**config.mk**
```make
export PLATFORM = asap7
export DESIGN_NAME = mdu_div
export DESIGN_NICKNAME = d
export VERILOG_FILES = /design/src/rtl/mdu_div.sv
export SDC_FILE = /design/constraint.sdc
export NUM_CORES = 1
export LEC_CHECK = 0
export BUFFER_PORTS_ARGS = -buffer_cell BUFx4_ASAP7_75t_R
export CAP_MARGIN = 20
export CORE_MARGIN = 0.75
export CORE_UTILIZATION = 50
export CORNER = TC
export DETAILED_ROUTE_END_ITERATION = 8
export GPL_TIMING_DRIVEN = 0
export PLACE_DENSITY = 0.75
export SYNTH_ARGS = -nofsm -noshare
export SYNTH_HDL_FRONTEND = slang
export SYNTH_SLANG_ARGS = --single-unit
```
**constraint.sdc**
```tcl
# times in ps, capacitances in fF
create_clock -name clk -period 476 [get_ports clk]
set_input_delay 47.6 -clock clk [delete_from_list [all_inputs] [get_ports clk]]
set_output_delay 47.6 -clock clk [all_outputs]
set_load 1 [all_outputs]
```
**src/rtl/mdu_div.sv**
```systemverilog
// mdu_div: iterative radix-2 restoring divider for the MDU (MIPS div/divu).
//
// Quotient goes to LO, remainder to HI. Control starts an operation with a
// one-cycle (or longer) start while the block is idle and stalls the pipeline
// while busy is high.
//
// Handshake: start is sampled only in IDLE; a, b and is_signed are captured
// on that edge and are don't-care afterwards. busy is high from the cycle
// after acceptance until the cycle done pulses; done is a one-cycle pulse and
// quotient/remainder are valid from that cycle and held until the next
// accepted start. busy and done are never high together.
//
// Ports:
//   clk        clock, all state on posedge
//   rst_n      asynchronous active-low reset
//   start      divide request (IDLE only)
//   is_signed  1 = div (two's complement), 0 = divu
//   a, b       dividend, divisor
//   busy       operation in flight
//   done       result pulse
//   quotient   LO result
//   remainder  HI result
//
// Optional build macro DIV_EARLY_TERM_EN: when |a| < |b| (b != 0) the CALC
// phase is skipped and the result (q = 0, r = a) is produced one edge later.
module mdu_div #(
  parameter int WIDTH = 32
) (
  input  logic             clk,
  input  logic             rst_n,
  input  logic             start,
  input  logic             is_signed,
  input  logic [WIDTH-1:0] a,
  input  logic [WIDTH-1:0] b,
  output logic             busy,
  output logic             done,
  output logic [WIDTH-1:0] quotient,
  output logic [WIDTH-1:0] remainder
);

  localparam int CW = $clog2(WIDTH) + 1;

  typedef enum logic [1:0] {
    IDLE = 2'd0,
    CALC = 2'd1,
    FIX  = 2'd2
  } state_t;

  state_t           state;
  logic [WIDTH-1:0] dvd;       // dividend shifting out, quotient bits shifting in
  logic [WIDTH-1:0] rem;       // partial remainder (always < divisor, or |a| when b==0)
  logic [WIDTH-1:0] divisor;
  logic [WIDTH-1:0] a_raw;     // original dividend, returned as remainder when b==0
  logic [CW-1:0]    cnt;
  logic             q_neg;
  logic             r_neg;
  logic             div_zero;

  // Magnitudes; the most negative value maps to itself read as unsigned.
  logic [WIDTH-1:0] abs_a;
  logic [WIDTH-1:0] abs_b;
  // One restoring step on a WIDTH+1 bit window; trial[WIDTH] is the borrow.
  logic [WIDTH:0]   shifted;
  logic [WIDTH:0]   trial;
  logic             last_iter;

  always_comb begin
    abs_a     = (is_signed && a[WIDTH-1]) ? (~a + 1'b1) : a;
    abs_b     = (is_signed && b[WIDTH-1]) ? (~b + 1'b1) : b;
    shifted   = {rem, dvd[WIDTH-1]};
    trial     = shifted - {1'b0, divisor};
    last_iter = (cnt == CW'(WIDTH - 1));
  end

`ifdef DIV_EARLY_TERM_EN
  logic early;
  always_comb begin
    early = (b != '0) && (abs_a < abs_b);
  end
`endif

  always_ff @(posedge clk or negedge rst_n) begin
    if (!rst_n) begin
      state     <= IDLE;
      dvd       <= '0;
      rem       <= '0;
      divisor   <= '0;
      a_raw     <= '0;
      cnt       <= '0;
      q_neg     <= 1'b0;
      r_neg     <= 1'b0;
      div_zero  <= 1'b0;
      busy      <= 1'b0;
      done      <= 1'b0;
      quotient  <= '0;
      remainder <= '0;
    end else begin
      done <= 1'b0;
      case (state)
        IDLE: begin
          if (start) begin
            divisor  <= abs_b;
            a_raw    <= a;
            div_zero <= (b == '0);
            // b==0 returns the raw restoring result, so no sign fix then.
            q_neg    <= is_signed && (a[WIDTH-1] ^ b[WIDTH-1]) && (b != '0);
            r_neg    <= is_signed && a[WIDTH-1];
            cnt      <= '0;
            busy     <= 1'b1;
`ifdef DIV_EARLY_TERM_EN
            if (early) begin
              // Quotient 0; remainder |a| gets its sign restored in FIX.
              dvd   <= '0;
              rem   <= abs_a;
              state <= FIX;
            end else begin
              dvd   <= abs_a;
              rem   <= '0;
              state <= CALC;
            end
`else
            dvd   <= abs_a;
            rem   <= '0;
            state <= CALC;
`endif
          end
        end

        CALC: begin
          if (!trial[WIDTH]) begin
            rem <= trial[WIDTH-1:0];
            dvd <= {dvd[WIDTH-2:0], 1'b1};
          end else begin
            rem <= shifted[WIDTH-1:0];
            dvd <= {dvd[WIDTH-2:0], 1'b0};
          end
          cnt <= cnt + 1'b1;
          if (last_iter) begin
            state <= FIX;
          end
        end

        FIX: begin
          quotient  <= q_neg ? (~dvd + 1'b1) : dvd;
          if (div_zero) begin
            remainder <= a_raw;
          end else begin
            remainder <= r_neg ? (~rem + 1'b1) : rem;
          end
          done  <= 1'b1;
          busy  <= 1'b0;
          state <= IDLE;
        end

        default: begin
          state <= IDLE;
          busy  <= 1'b0;
        end
      endcase
    end
  end

endmodule

```
==> metrics.txt, run 1 <==
status=finished, violations left; failing checks=negative setup slack; post-synthesis cell count=1570; Worst-Skew Late Latency=107 ps; First-pass DRT Iterations=4; Final nets=2135; Synth top cells by count=DFFASRHQNx1, AO21x1, INVx1, XNOR2x2, AND2x2; core area=424.4 µm²; VDD IR max=0.005549 V; pin count of the biggest net entering global routing=79; post-layout min period=480.1 ps; CTS Buffer Depth=3; clk_skew=9.221 ps; required time worst endpoint=571 ps; count leader, synth=DFFASRHQNx1; first-pass GRT wire length=8255 µm; crit path kind=flip-flop to flip-flop; CP Data Arrival Time=575 ps; Net Switching=1.718 mW; Synth Area per Inst=0.1365 µm²; Pint=2.696 mW; multi-input logic area=123.0 µm²; critical path's top delay family=compound AO/OA/AOI/OAI gates; CP Capture Type=flip-flop; Synth Register Bits=205; num ports=134; clock buffer count from CTS=27; Gate power share=63.3%; library cells used by synthesis=36; sequence of cells on the critical path=INVx2 -> NAND2x2 -> FAx1 -> BUFx3 -> AOI221x1 -> OA21x2 -> OA21x2 -> OR4x1 -> NAND3x1 -> AOI211x1 -> BUFx6f -> BUFx6f -> OR3x1 -> AO32x1; Max Fclk=2083 MHz; Reg area=77.71 µm²; hold slack=5.515 ps; Rows=76; fin. max-slew vios=0; max cap viols=0; Critical Path Source Type=flip-flop; CP max stage delay=65 ps; share of layout cells above drive strength 1=44.18%; chip width=22.20 µm; drt total wl=5460 µm; setup slack, reg-to-reg=-4 ps; Placer Congestion=0.6129; grt M2 use=32.56%; asr flop ratio synth=100.0%; starting density of the core=50.48%; post-synth top area share=36.27%; start of the worst register-to-register path=divisor[0]; synth warn=1; Clk pin slew, worst setup/hold paths=16 ps; power per cell area=16880 nW/µm²; R2R cell count=14; top area cells in the synthesized netlist=DFFASRHQNx1, XNOR2x2, AO21x1; post-route cell area=261.5 µm²; WP buf/inv=4; antenna cells=0; endpoints failing hold=0; Die H=22.20 µm; Starting DRT DRC Count=434; RSZ-0062 raised after global routing=yes; Sw Share=38.92%; IO buf count=133; CTS tree=done; Setup-failing EPs final=20; area delta synth->final=22.04%; total gr overflow=0; hpwl dp=4056 µm; vias per inst=7.699; r2r endpoint=rem[8]; Clock power frac=12.3%; worst slew pin tran=144.0 ps; Syn Std Cell Area=214.2 µm²; clk sinks=205; die area=492.8 µm²; final core occ=61.61%; setup ws final=-4.120 ps; top_reg_cell synth=DFFASRHQNx1; Total GRT Usage=13.24%; Vias=17.24k; final routed DRC violation total=0; Seq/Total Area, Yosys=36.27%; period utilization=100.9%; P_leak=204.4 nW; H-tree levels=1; M3 Track Usage GR=26.90%; fill count=2185; Crit-path slowest cell=DFFASRHQNx1; Hold Crit Class=primary input to async pin; clk root buf=BUFx4; M4 Track Usage GR=2.969%; Area after DPL=242.1 µm²; DR WL/cell=2.439 µm; relative slew slack=55.00%; ANT nets after route=0; most used routing layer=M2; maximum fanout along the worst path=10; total power=4.415 mW; vias in the first global route=15.35k; Reg power frac=24.5%; Synth area leader=DFFASRHQNx1
==> layout by cell type (no fill, tap or decap), types with 12 or more instances in the layout <==
master and instances:
AND2x2 116, AND3x1 62, AND4x1 14, AO21x1 153, AO221x1 33, AO32x1 35
AOI21x1 37, AOI22x1 12, BUFx2 209, BUFx3 19, BUFx4 135, BUFx8 40
DFFASRHQNx1 205, INVx1 132, MAJx2 13, NAND2x1 57, NOR2x1 54, OA211x2 45
OA21x2 100, OAI21x1 60, OR2x2 50, OR3x1 64, OR4x1 14, TIEHIx1 205
XNOR2x2 128, XOR2x2 38
==> what timing repair did <==
| action | CTS | global route |
|---|---|---|
| hold buffers | 106 | 4 |
| pin swaps | 5 | 7 |
| endpoints found under the hold margin | 131 | 4 |
| setup buffers | 13 | 5 |
| endpoints found under the setup margin | 34 | 33 |
==> how the worst max path moves through the flow <==
stage,end,cells after the start,from
6_report,rem[8],14,divisor[0]
5_1_grt,rem[7],14,divisor[0]
4_1_cts,rem[21],14,rem[0]
3_5_place_dp,rem[7],14,rem[0]
3_3_place_gp,rem[20],14,rem[0]
2_1_floorplan,rem[8],14,divisor[0]
==> stage by stage <==
stage,instances,setup WS (ps),setup TNS (ps)
after CTS,2230,0.3758,0
after global routing,2239,-13.64,-292.0
after floorplan,1774,4.660,0
final,2239,-4.120,-42.22
after global placement,2059,-46.37,-1330
after detailed placement,2061,-52.78,-1542
==> power groups by stage <==
stage	clock (mW)	combinational (mW)	sequential [mW]
after floorplan	0	2.25	1.04
after global placement	0	2.62	1.09
after detailed placement	0	2.65	1.09
after CTS	0.540	2.75	1.08
after global routing	0.560	2.90	1.09
final	0.541	2.79	1.08
==> registers in the layout (all words and copies together) (netlist names), 2 cells and up <==
name	cells
divisor	32
cnt	6
state	2
quotient	32
dvd	32
remainder	32
rem	32
a_raw	32
==> area by class of cell <==
cell class	instances	share of cell area (%)
inverters	134	2.253
well taps	152	1.695
multi-input cells	1122	47.05
tie cells	205	3.429
repair buffers	263	9.251
clock buffers	49	3.223
plain buffers	108	3.329
clock inverters	1	0.04461
flip-flops and latches	205	29.72
==> per-layer routing <==
layer | share of wire (%) | wire length [µm]
M7 | 0 | 0
M6 | 0 | 0
M5 | 2.2 | 120
M4 | 14 | 771
M3 | 49 | 2668
M2 | 35 | 1898
==> kinds of logic (layout without fill, tap and decap cells) <==
group                    after synthesis  after routing  share of synthesized area, %
AO/OA/AOI/OAI                        493            493                         25.17
adder cells (fa/ha/maj)               14             14                        0.8915
XOR/XNOR                             166            166                         12.43
other                                  1            205                       0.02042
AND/OR/NAND/NOR                      449            449                         18.80
flip-flops                           205            205                         36.27
buffers and inverters                242            555                         6.424
==> worst register-to-register path: stages (launching register included) <==
cell and delay [ps]:
DFFASRHQNx1 65, INVx2 19, NAND2x2 12, FAx1 34, BUFx3 30, AOI221x1 25, OA21x2 34, OA21x2 26
OR4x1 53, NAND3x1 29, AOI211x1 23, BUFx6f 29, BUFx6f 28, OR3x1 31, AO32x1 30
Power figures use the tool's default switching activity.
==> run 2, diff against run 1 <==
Settings changed: CORE_MARGIN 0.75 to not set.
==> run 2 against run 1 <==
  * The run still ends with negative setup slack unresolved
  * Clock skew is 1.7 ps lower
  * Non-clock buffer count is 5 lower
  * Highest routed layer unchanged
  * Die area is 4.6% higher
  * First-iteration DRC count is 6.0% lower
  * Hold slack better by 0.66 ps
  * Clock power is 9.8% lower
  * Routed wire length is 0.33% lower
  * Largest power group unchanged
  * Register-to-register slack better by 4 ps
  * Global-route usage is 0.72 points lower
  * Utilization is 0.066 points lower
==> metrics.txt, run 2 (same netlist as run 1, synthesis figures left out) <==
status=finished, violations left; failing checks=negative setup slack; fin. max-slew vios=0 (unchanged); Finished Layout Cells=2231 (-0.36%); total power=4.394 mW (-0.47%); Placer Congestion=0.6025 (-1.7%); final core occ=61.54% (-0.066 points); chip width=22.70 µm (+2.3%); Hold Path Sink=divisor[15]; Final nets=2129 (-0.28%); final setup TNS=-0.7963 ps (+41.43 ps); Vias=17.13k (-0.64%); Pint=2.678 mW (-0.67%); Clk pin slew, worst setup/hold paths=16 ps (about the same); Critical Path Source Type=flip-flop; Net Switching=1.716 mW (-0.14%); setup slack, reg-to-reg=-0.4 ps (+4 ps); commonest cells after routing, fill and taps aside=BUFx2, DFFASRHQNx1, TIEHIx1, AO21x1, BUFx4; share of layout cells above drive strength 1=43.96% (-0.21 points); pin count of the biggest net entering global routing=78 (-1.3%); CP Capture Type=flip-flop; CTS Buffer Depth=3 (unchanged); hold slack=6.172 ps (+0.6572 ps); post-layout min period=476.4 ps (-3.682 ps); power per cell area=16870 nW/µm² (about the same); first-pass GRT wire length=8195 µm (-0.73%); die area=515.2 µm² (+4.6%); endpoints failing hold=0 (unchanged); Total GRT Usage=12.52% (-0.72 points); antenna cells=0 (unchanged); hpwl dp=4139 µm (+2.0%); hold depth=3; start of the worst register-to-register path=divisor[0]; worst slew pin tran=162.8 ps (+18.78 ps); ANT nets after route=0 (unchanged); vias in the first global route=15.06k (-1.9%); required time worst endpoint=567 ps (-3 ps); RSZ-0062 raised after global routing=yes; Reg power frac=24.5% (about the same); clk root buf=BUFx4; total gr overflow=0 (unchanged); final routed DRC violation total=0 (unchanged); R2R cell count=14 (unchanged); Rows=76 (unchanged); CP Data Arrival Time=568 ps (-7 ps); crit path kind=flip-flop to flip-flop; setup ws final=-0.4383 ps (+3.682 ps); DR WL/cell=2.439 µm (about the same); CTS tree=done; core area=423.3 µm² (-0.26%); IO buf count=133 (unchanged); clock buffer count from CTS=26 (-3.7%); Die H=22.70 µm (+2.3%); clk_skew=7.514 ps (-1.707 ps); H-tree levels=1 (unchanged); most common cell after layout, fill and taps aside=BUFx2; Clock power frac=11.1% (-1.2 points); maximum fanout along the worst path=10 (unchanged); hold path startpoint=b[15]; starting density of the core=50.61% (+0.13 points); period utilization=100.1% (-0.77 points); num ports=134 (unchanged); Sw Share=39.04% (+0.13 points); drt total wl=5442 µm (-0.33%); P_leak=203.2 nW (-0.57%); relative slew slack=49.13% (-5.9 points); Worst-Skew Late Latency=102 ps (-5 ps); Max Fclk=2099 MHz (+0.77%); max cap viols=0 (unchanged); Hold Crit Class=primary input to flip-flop; area delta synth->final=21.59%; VDD IR max=0.005389 V (-2.9%); vias per inst=7.676 (-0.29%); placed insts=2061 (unchanged); First-pass DRT Iterations=4 (unchanged); clk sinks=205 (unchanged); Gate power share=64.4% (+1.1 points); Starting DRT DRC Count=408 (-6.0%); Setup-failing EPs final=2 (-90%); r2r endpoint=rem[8]
==> run 2: changes by cell type in the layout (fill, tap and decap cells not counted), moves of 2 or more <==
cell	previous run	this run
BUFx6f	7	5
BUFx8	40	32
BUFx12f	2	5
BUFx3	19	17
BUFx2	209	207
BUFx4f	0	2
==> run 2: cell type report <==
type,count,area (µm²)
fillers,2201,162.8
multi-input cells,1122,123.0
flip-flops and latches,205,77.71
repair buffers,258,23.95
plain buffers,108,9.054
tie cells,205,8.967
clock buffers,45,7.319
inverters,134,5.890
well taps,152,4.432
clock inverters,2,0.1895
==> run 2: worst max-delay path by stage <==
stage	start	to	slack (ps)	cells past startpoint
CTS	rem[0]	rem[23]	-1	14
floorplan	divisor[0]	rem[8]	5	14
detailed placement	rem[0]	rem[20]	-49	14
global placement	rem[0]	rem[23]	-46	14
finish	divisor[0]	rem[8]	-0.4	14
global route	divisor[0]	rem[8]	-14	14
==> run 2: power groups by stage <==
stage	clock network, mW	logic, mW	registers, mW
after floorplan	0	2.25	1.04
after global placement	0	2.62	1.08
after CTS	0.490	2.74	1.07
after detailed placement	0	2.65	1.09
final	0.488	2.83	1.08
after global routing	0.507	2.93	1.09
==> run 2: metrics by stage <==
stage	worst slack [ps]	instance area [µm²]
after CTS	-1.230	258.4
after global routing	-14.03	260.5
after global placement	-46.18	241.2
final	-0.4383	260.5
after floorplan	4.660	223.2
after detailed placement	-49.42	242.1
==> run 2: routing by layer <==
metal  routed length, µm  vias up  GRT usage, %
M7                     0        -             0
M6                     0        0             0
M5                   141        0         2.263
M4                   710      139         2.331
M3                  2714     1324         26.10
M2                  1876     9465         30.34
M1                     -     6198             -
==> run 2: repair_timing <==
| action | 4_1_cts | 5_1_grt |
|---|---|---|
| setup buffers | 12 | 4 |
| pin swaps | 5 | 12 |
| cloned | 1 | 3 |
| setup endpoints to repair | 34 | 34 |
| hold endpoints to repair | 115 | 11 |
| hold buffers | 93 | 11 |
==> run 2: critical path, cell delays in order (launching register included) <==
cell,delay (ps)
DFFASRHQNx1,66
INVx2,18
NAND2x2,12
FAx1,37
NOR2x1,21
MAJx2,33
OA21x2,27
OA21x2,25
OR4x2,53
NAND3x1,24
AOI211x1,28
BUFx6f,36
BUFx12f,24
OR3x1,28
AO32x1,30
==> run 3, diff against run 2 <==
Settings changed: PLACE_DENSITY 0.75 to 0.7.
Clock period 476 ps to 440 ps, I/O delays scaled along.
==> run 3 against run 2 <==
  * The run still ends with negative setup slack unresolved
  * Clock-buffer cell count rose by 3
  * Final area up 0.29%
  * Clock power up 6.1%
  * Utilization up 0.18 points
  * Critical endpoint is now rem[15]
  * Largest power group unchanged
==> metrics.txt, run 3 (same netlist as run 1, synthesis figures left out) <==
power per cell area=17930 nW/µm² (+6.3%); Die H=22.70 µm (unchanged); clock buffer count from CTS=27 (+3.8%); WP buf/inv=3 (unchanged); vias in the first global route=15.23k (+1.1%); required time worst endpoint=533 ps (-34 ps); Starting DRT DRC Count=331 (-19%); CP Data Arrival Time=572 ps (+4 ps); H-tree levels=1 (unchanged); Setup-failing EPs final=32 (+30); Critical Path End=rem[15]; r2r endpoint=rem[15]; max cap viols=0 (unchanged); most common cell after layout, fill and taps aside=BUFx2; status=finished, violations left; fill count=2223 (+1.0%); placed insts=2061 (unchanged); CTS tree=done; Rows=76 (unchanged); drt total wl=5593 µm (+2.8%); vias per inst=7.608 (-0.89%); final setup TNS=-1050 ps (-1049 ps); final core occ=61.72% (+0.18 points); RSZ-0062 raised after global routing=yes; Total GRT Usage=12.83% (+0.31 points); M4 wire len=717 µm (+0.99%); Max Fclk=2086 MHz (-0.60%); period utilization=108.9% (+8.8 points); total gr overflow=0 (unchanged); clk sinks=205 (unchanged); First-pass DRT Iterations=4 (unchanged); hold slack=4.947 ps (-1.225 ps); sequence of cells on the critical path=INVx2 -> NAND2x1 -> FAx1 -> NOR2x1 -> MAJx2 -> OA21x2 -> OA21x2 -> OR4x2 -> NAND3x1 -> AOI211x1 -> BUFx6f -> BUFx6f -> OR3x1 -> AO32x1; clk_skew=10.56 ps (+3.044 ps); R2R cell count=14 (unchanged); setup ws final=-39.33 ps (-38.89 ps); first-pass GRT wire length=8375 µm (+2.2%); antenna cells=0 (unchanged); starting density of the core=50.61% (unchanged); start of the worst register-to-register path=divisor[0]; Critical Path Source Type=flip-flop; IO buf count=133 (unchanged); CP Capture Type=flip-flop; maximum fanout along the worst path=10 (unchanged); pin count of the biggest net entering global routing=81 (+3.8%); commonest cells after routing, fill and taps aside=BUFx2, DFFASRHQNx1, TIEHIx1, AO21x1, BUFx4; die area=515.2 µm² (unchanged); Final nets=2143 (+0.66%); area delta synth->final=21.94%; CTS Buffer Depth=3 (unchanged); Reg area=77.71 µm² (unchanged); core area=423.3 µm² (unchanged); setup slack, reg-to-reg=-39 ps (-39 ps); Vias=17.09k (-0.23%); CP max stage delay=65 ps (about the same); multi-input logic area=123.6 µm² (+0.52%); worst slew pin tran=164.9 ps (+2.125 ps); hpwl dp=4237 µm (+2.4%); Worst-Skew Late Latency=107 ps (+6 ps); M2 Wirelength=1997 µm (+6.4%); ANT nets after route=0 (unchanged); critical path's top delay family=simple AND/OR/NAND/NOR gates; crit path from=divisor[0]; crit path kind=flip-flop to flip-flop; Hold Crit Class=primary input to flip-flop; P_leak=203.2 nW (about the same); share of layout cells above drive strength 1=44.51% (+0.54 points); wire length on M3=2744 µm (+1.1%); DR WL/cell=2.490 µm (+2.1%); post-layout min period=479.3 ps (+2.890 ps); Placer Congestion=0.6175 (+2.5%); clk root buf=BUFx4; fin. max-slew vios=0 (unchanged); chip width=22.70 µm (unchanged); Clk pin slew, worst setup/hold paths=16 ps (about the same); relative slew slack=48.47% (-0.66 points); num ports=134 (unchanged); final routed DRC violation total=0 (unchanged); Finished Layout Cells=2246 (+0.67%); endpoints failing hold=0 (unchanged); Crit-path slowest cell=DFFASRHQNx1; number of cells on the critical path=14 (unchanged); failing checks=negative setup slack; VDD IR max=0.005793 V (+7.5%)
## run 3: cell count changes in the layout (fill, tap and decap cells not counted)
cell / change
NAND2x1: +1
BUFx2: +16
AND5x1: -4
INVx3: -1
BUFx12f: -5
NAND2x2: -1
BUFx10: -3
BUFx6f: +3
BUFx8: +1
BUFx3: +5
AND5x2: +4
BUFx4f: -1
## run 3: how the worst min path moves through the flow
stage | startpoint | to | slack [ps] | cells after the start
4_1_cts | rst_n | cnt[2] | 0.03 | 5
5_1_grt | a[5] | a_raw[5] | 0.05 | 4
3_3_place_gp | remainder[24] | remainder[24] | 58 | 1
2_1_floorplan | rst_n | a_raw[0] | 23 | 0
6_report | b[24] | divisor[24] | 5 | 5
3_5_place_dp | rst_n | cnt[2] | 52 | 1
## run 3: power breakdown
part | switching, mW | internal, mW
clock network | 0.210 | 0.308
logic | 1.39 | 1.61
registers | 0.248 | 0.918
total | 1.85 | 2.84
## run 3: stage by stage
| step | power, mW | setup WS, ps | cell area (µm²) |
|---|---|---|---|
| finish | 4.685 | -39.33 | 261.2 |
| global route | 4.830 | -49.00 | 261.2 |
| CTS | 4.649 | -39.57 | 260.2 |
| detailed placement | 4.053 | -68.78 | 242.3 |
| global placement | 4.029 | -68.37 | 241.4 |
| floorplan | 3.569 | -19.60 | 223.4 |
## run 3: final cells by class
class / count / area share, %
Buffer: 108 / 3.248
Clock buffer: 48 / 2.774
Clock inverter: 1 / 0.04465
Inverter: 134 / 2.255
Multi-Input combinational cell: 1122 / 47.32
Sequential cell: 205 / 29.75
Tap cell: 152 / 1.697
Tie cell: 205 / 3.432
Timing Repair Buffer: 271 / 9.482
## run 3: layer usage
layer,part of all wire [%],GRT usage (%)
M7,0,0
M3,49,26.38
M6,0,0
M2,36,31.14
M4,13,2.840
M5,2.4,2.247
## run 3: repair_timing
item / CTS / global route
hold buffers: 112 / 6
endpoints found under the hold margin: 165 / 8
endpoints found under the setup margin: 41 / 36
pin swaps: 9 / 8
cloned: 0 / 0
setup buffers: 13 / 5
## run 3: tightest hold or removal path, delay by kind of cell
family	cells	cell delay, ps
compound gates	3	37
buf+inv	2	42
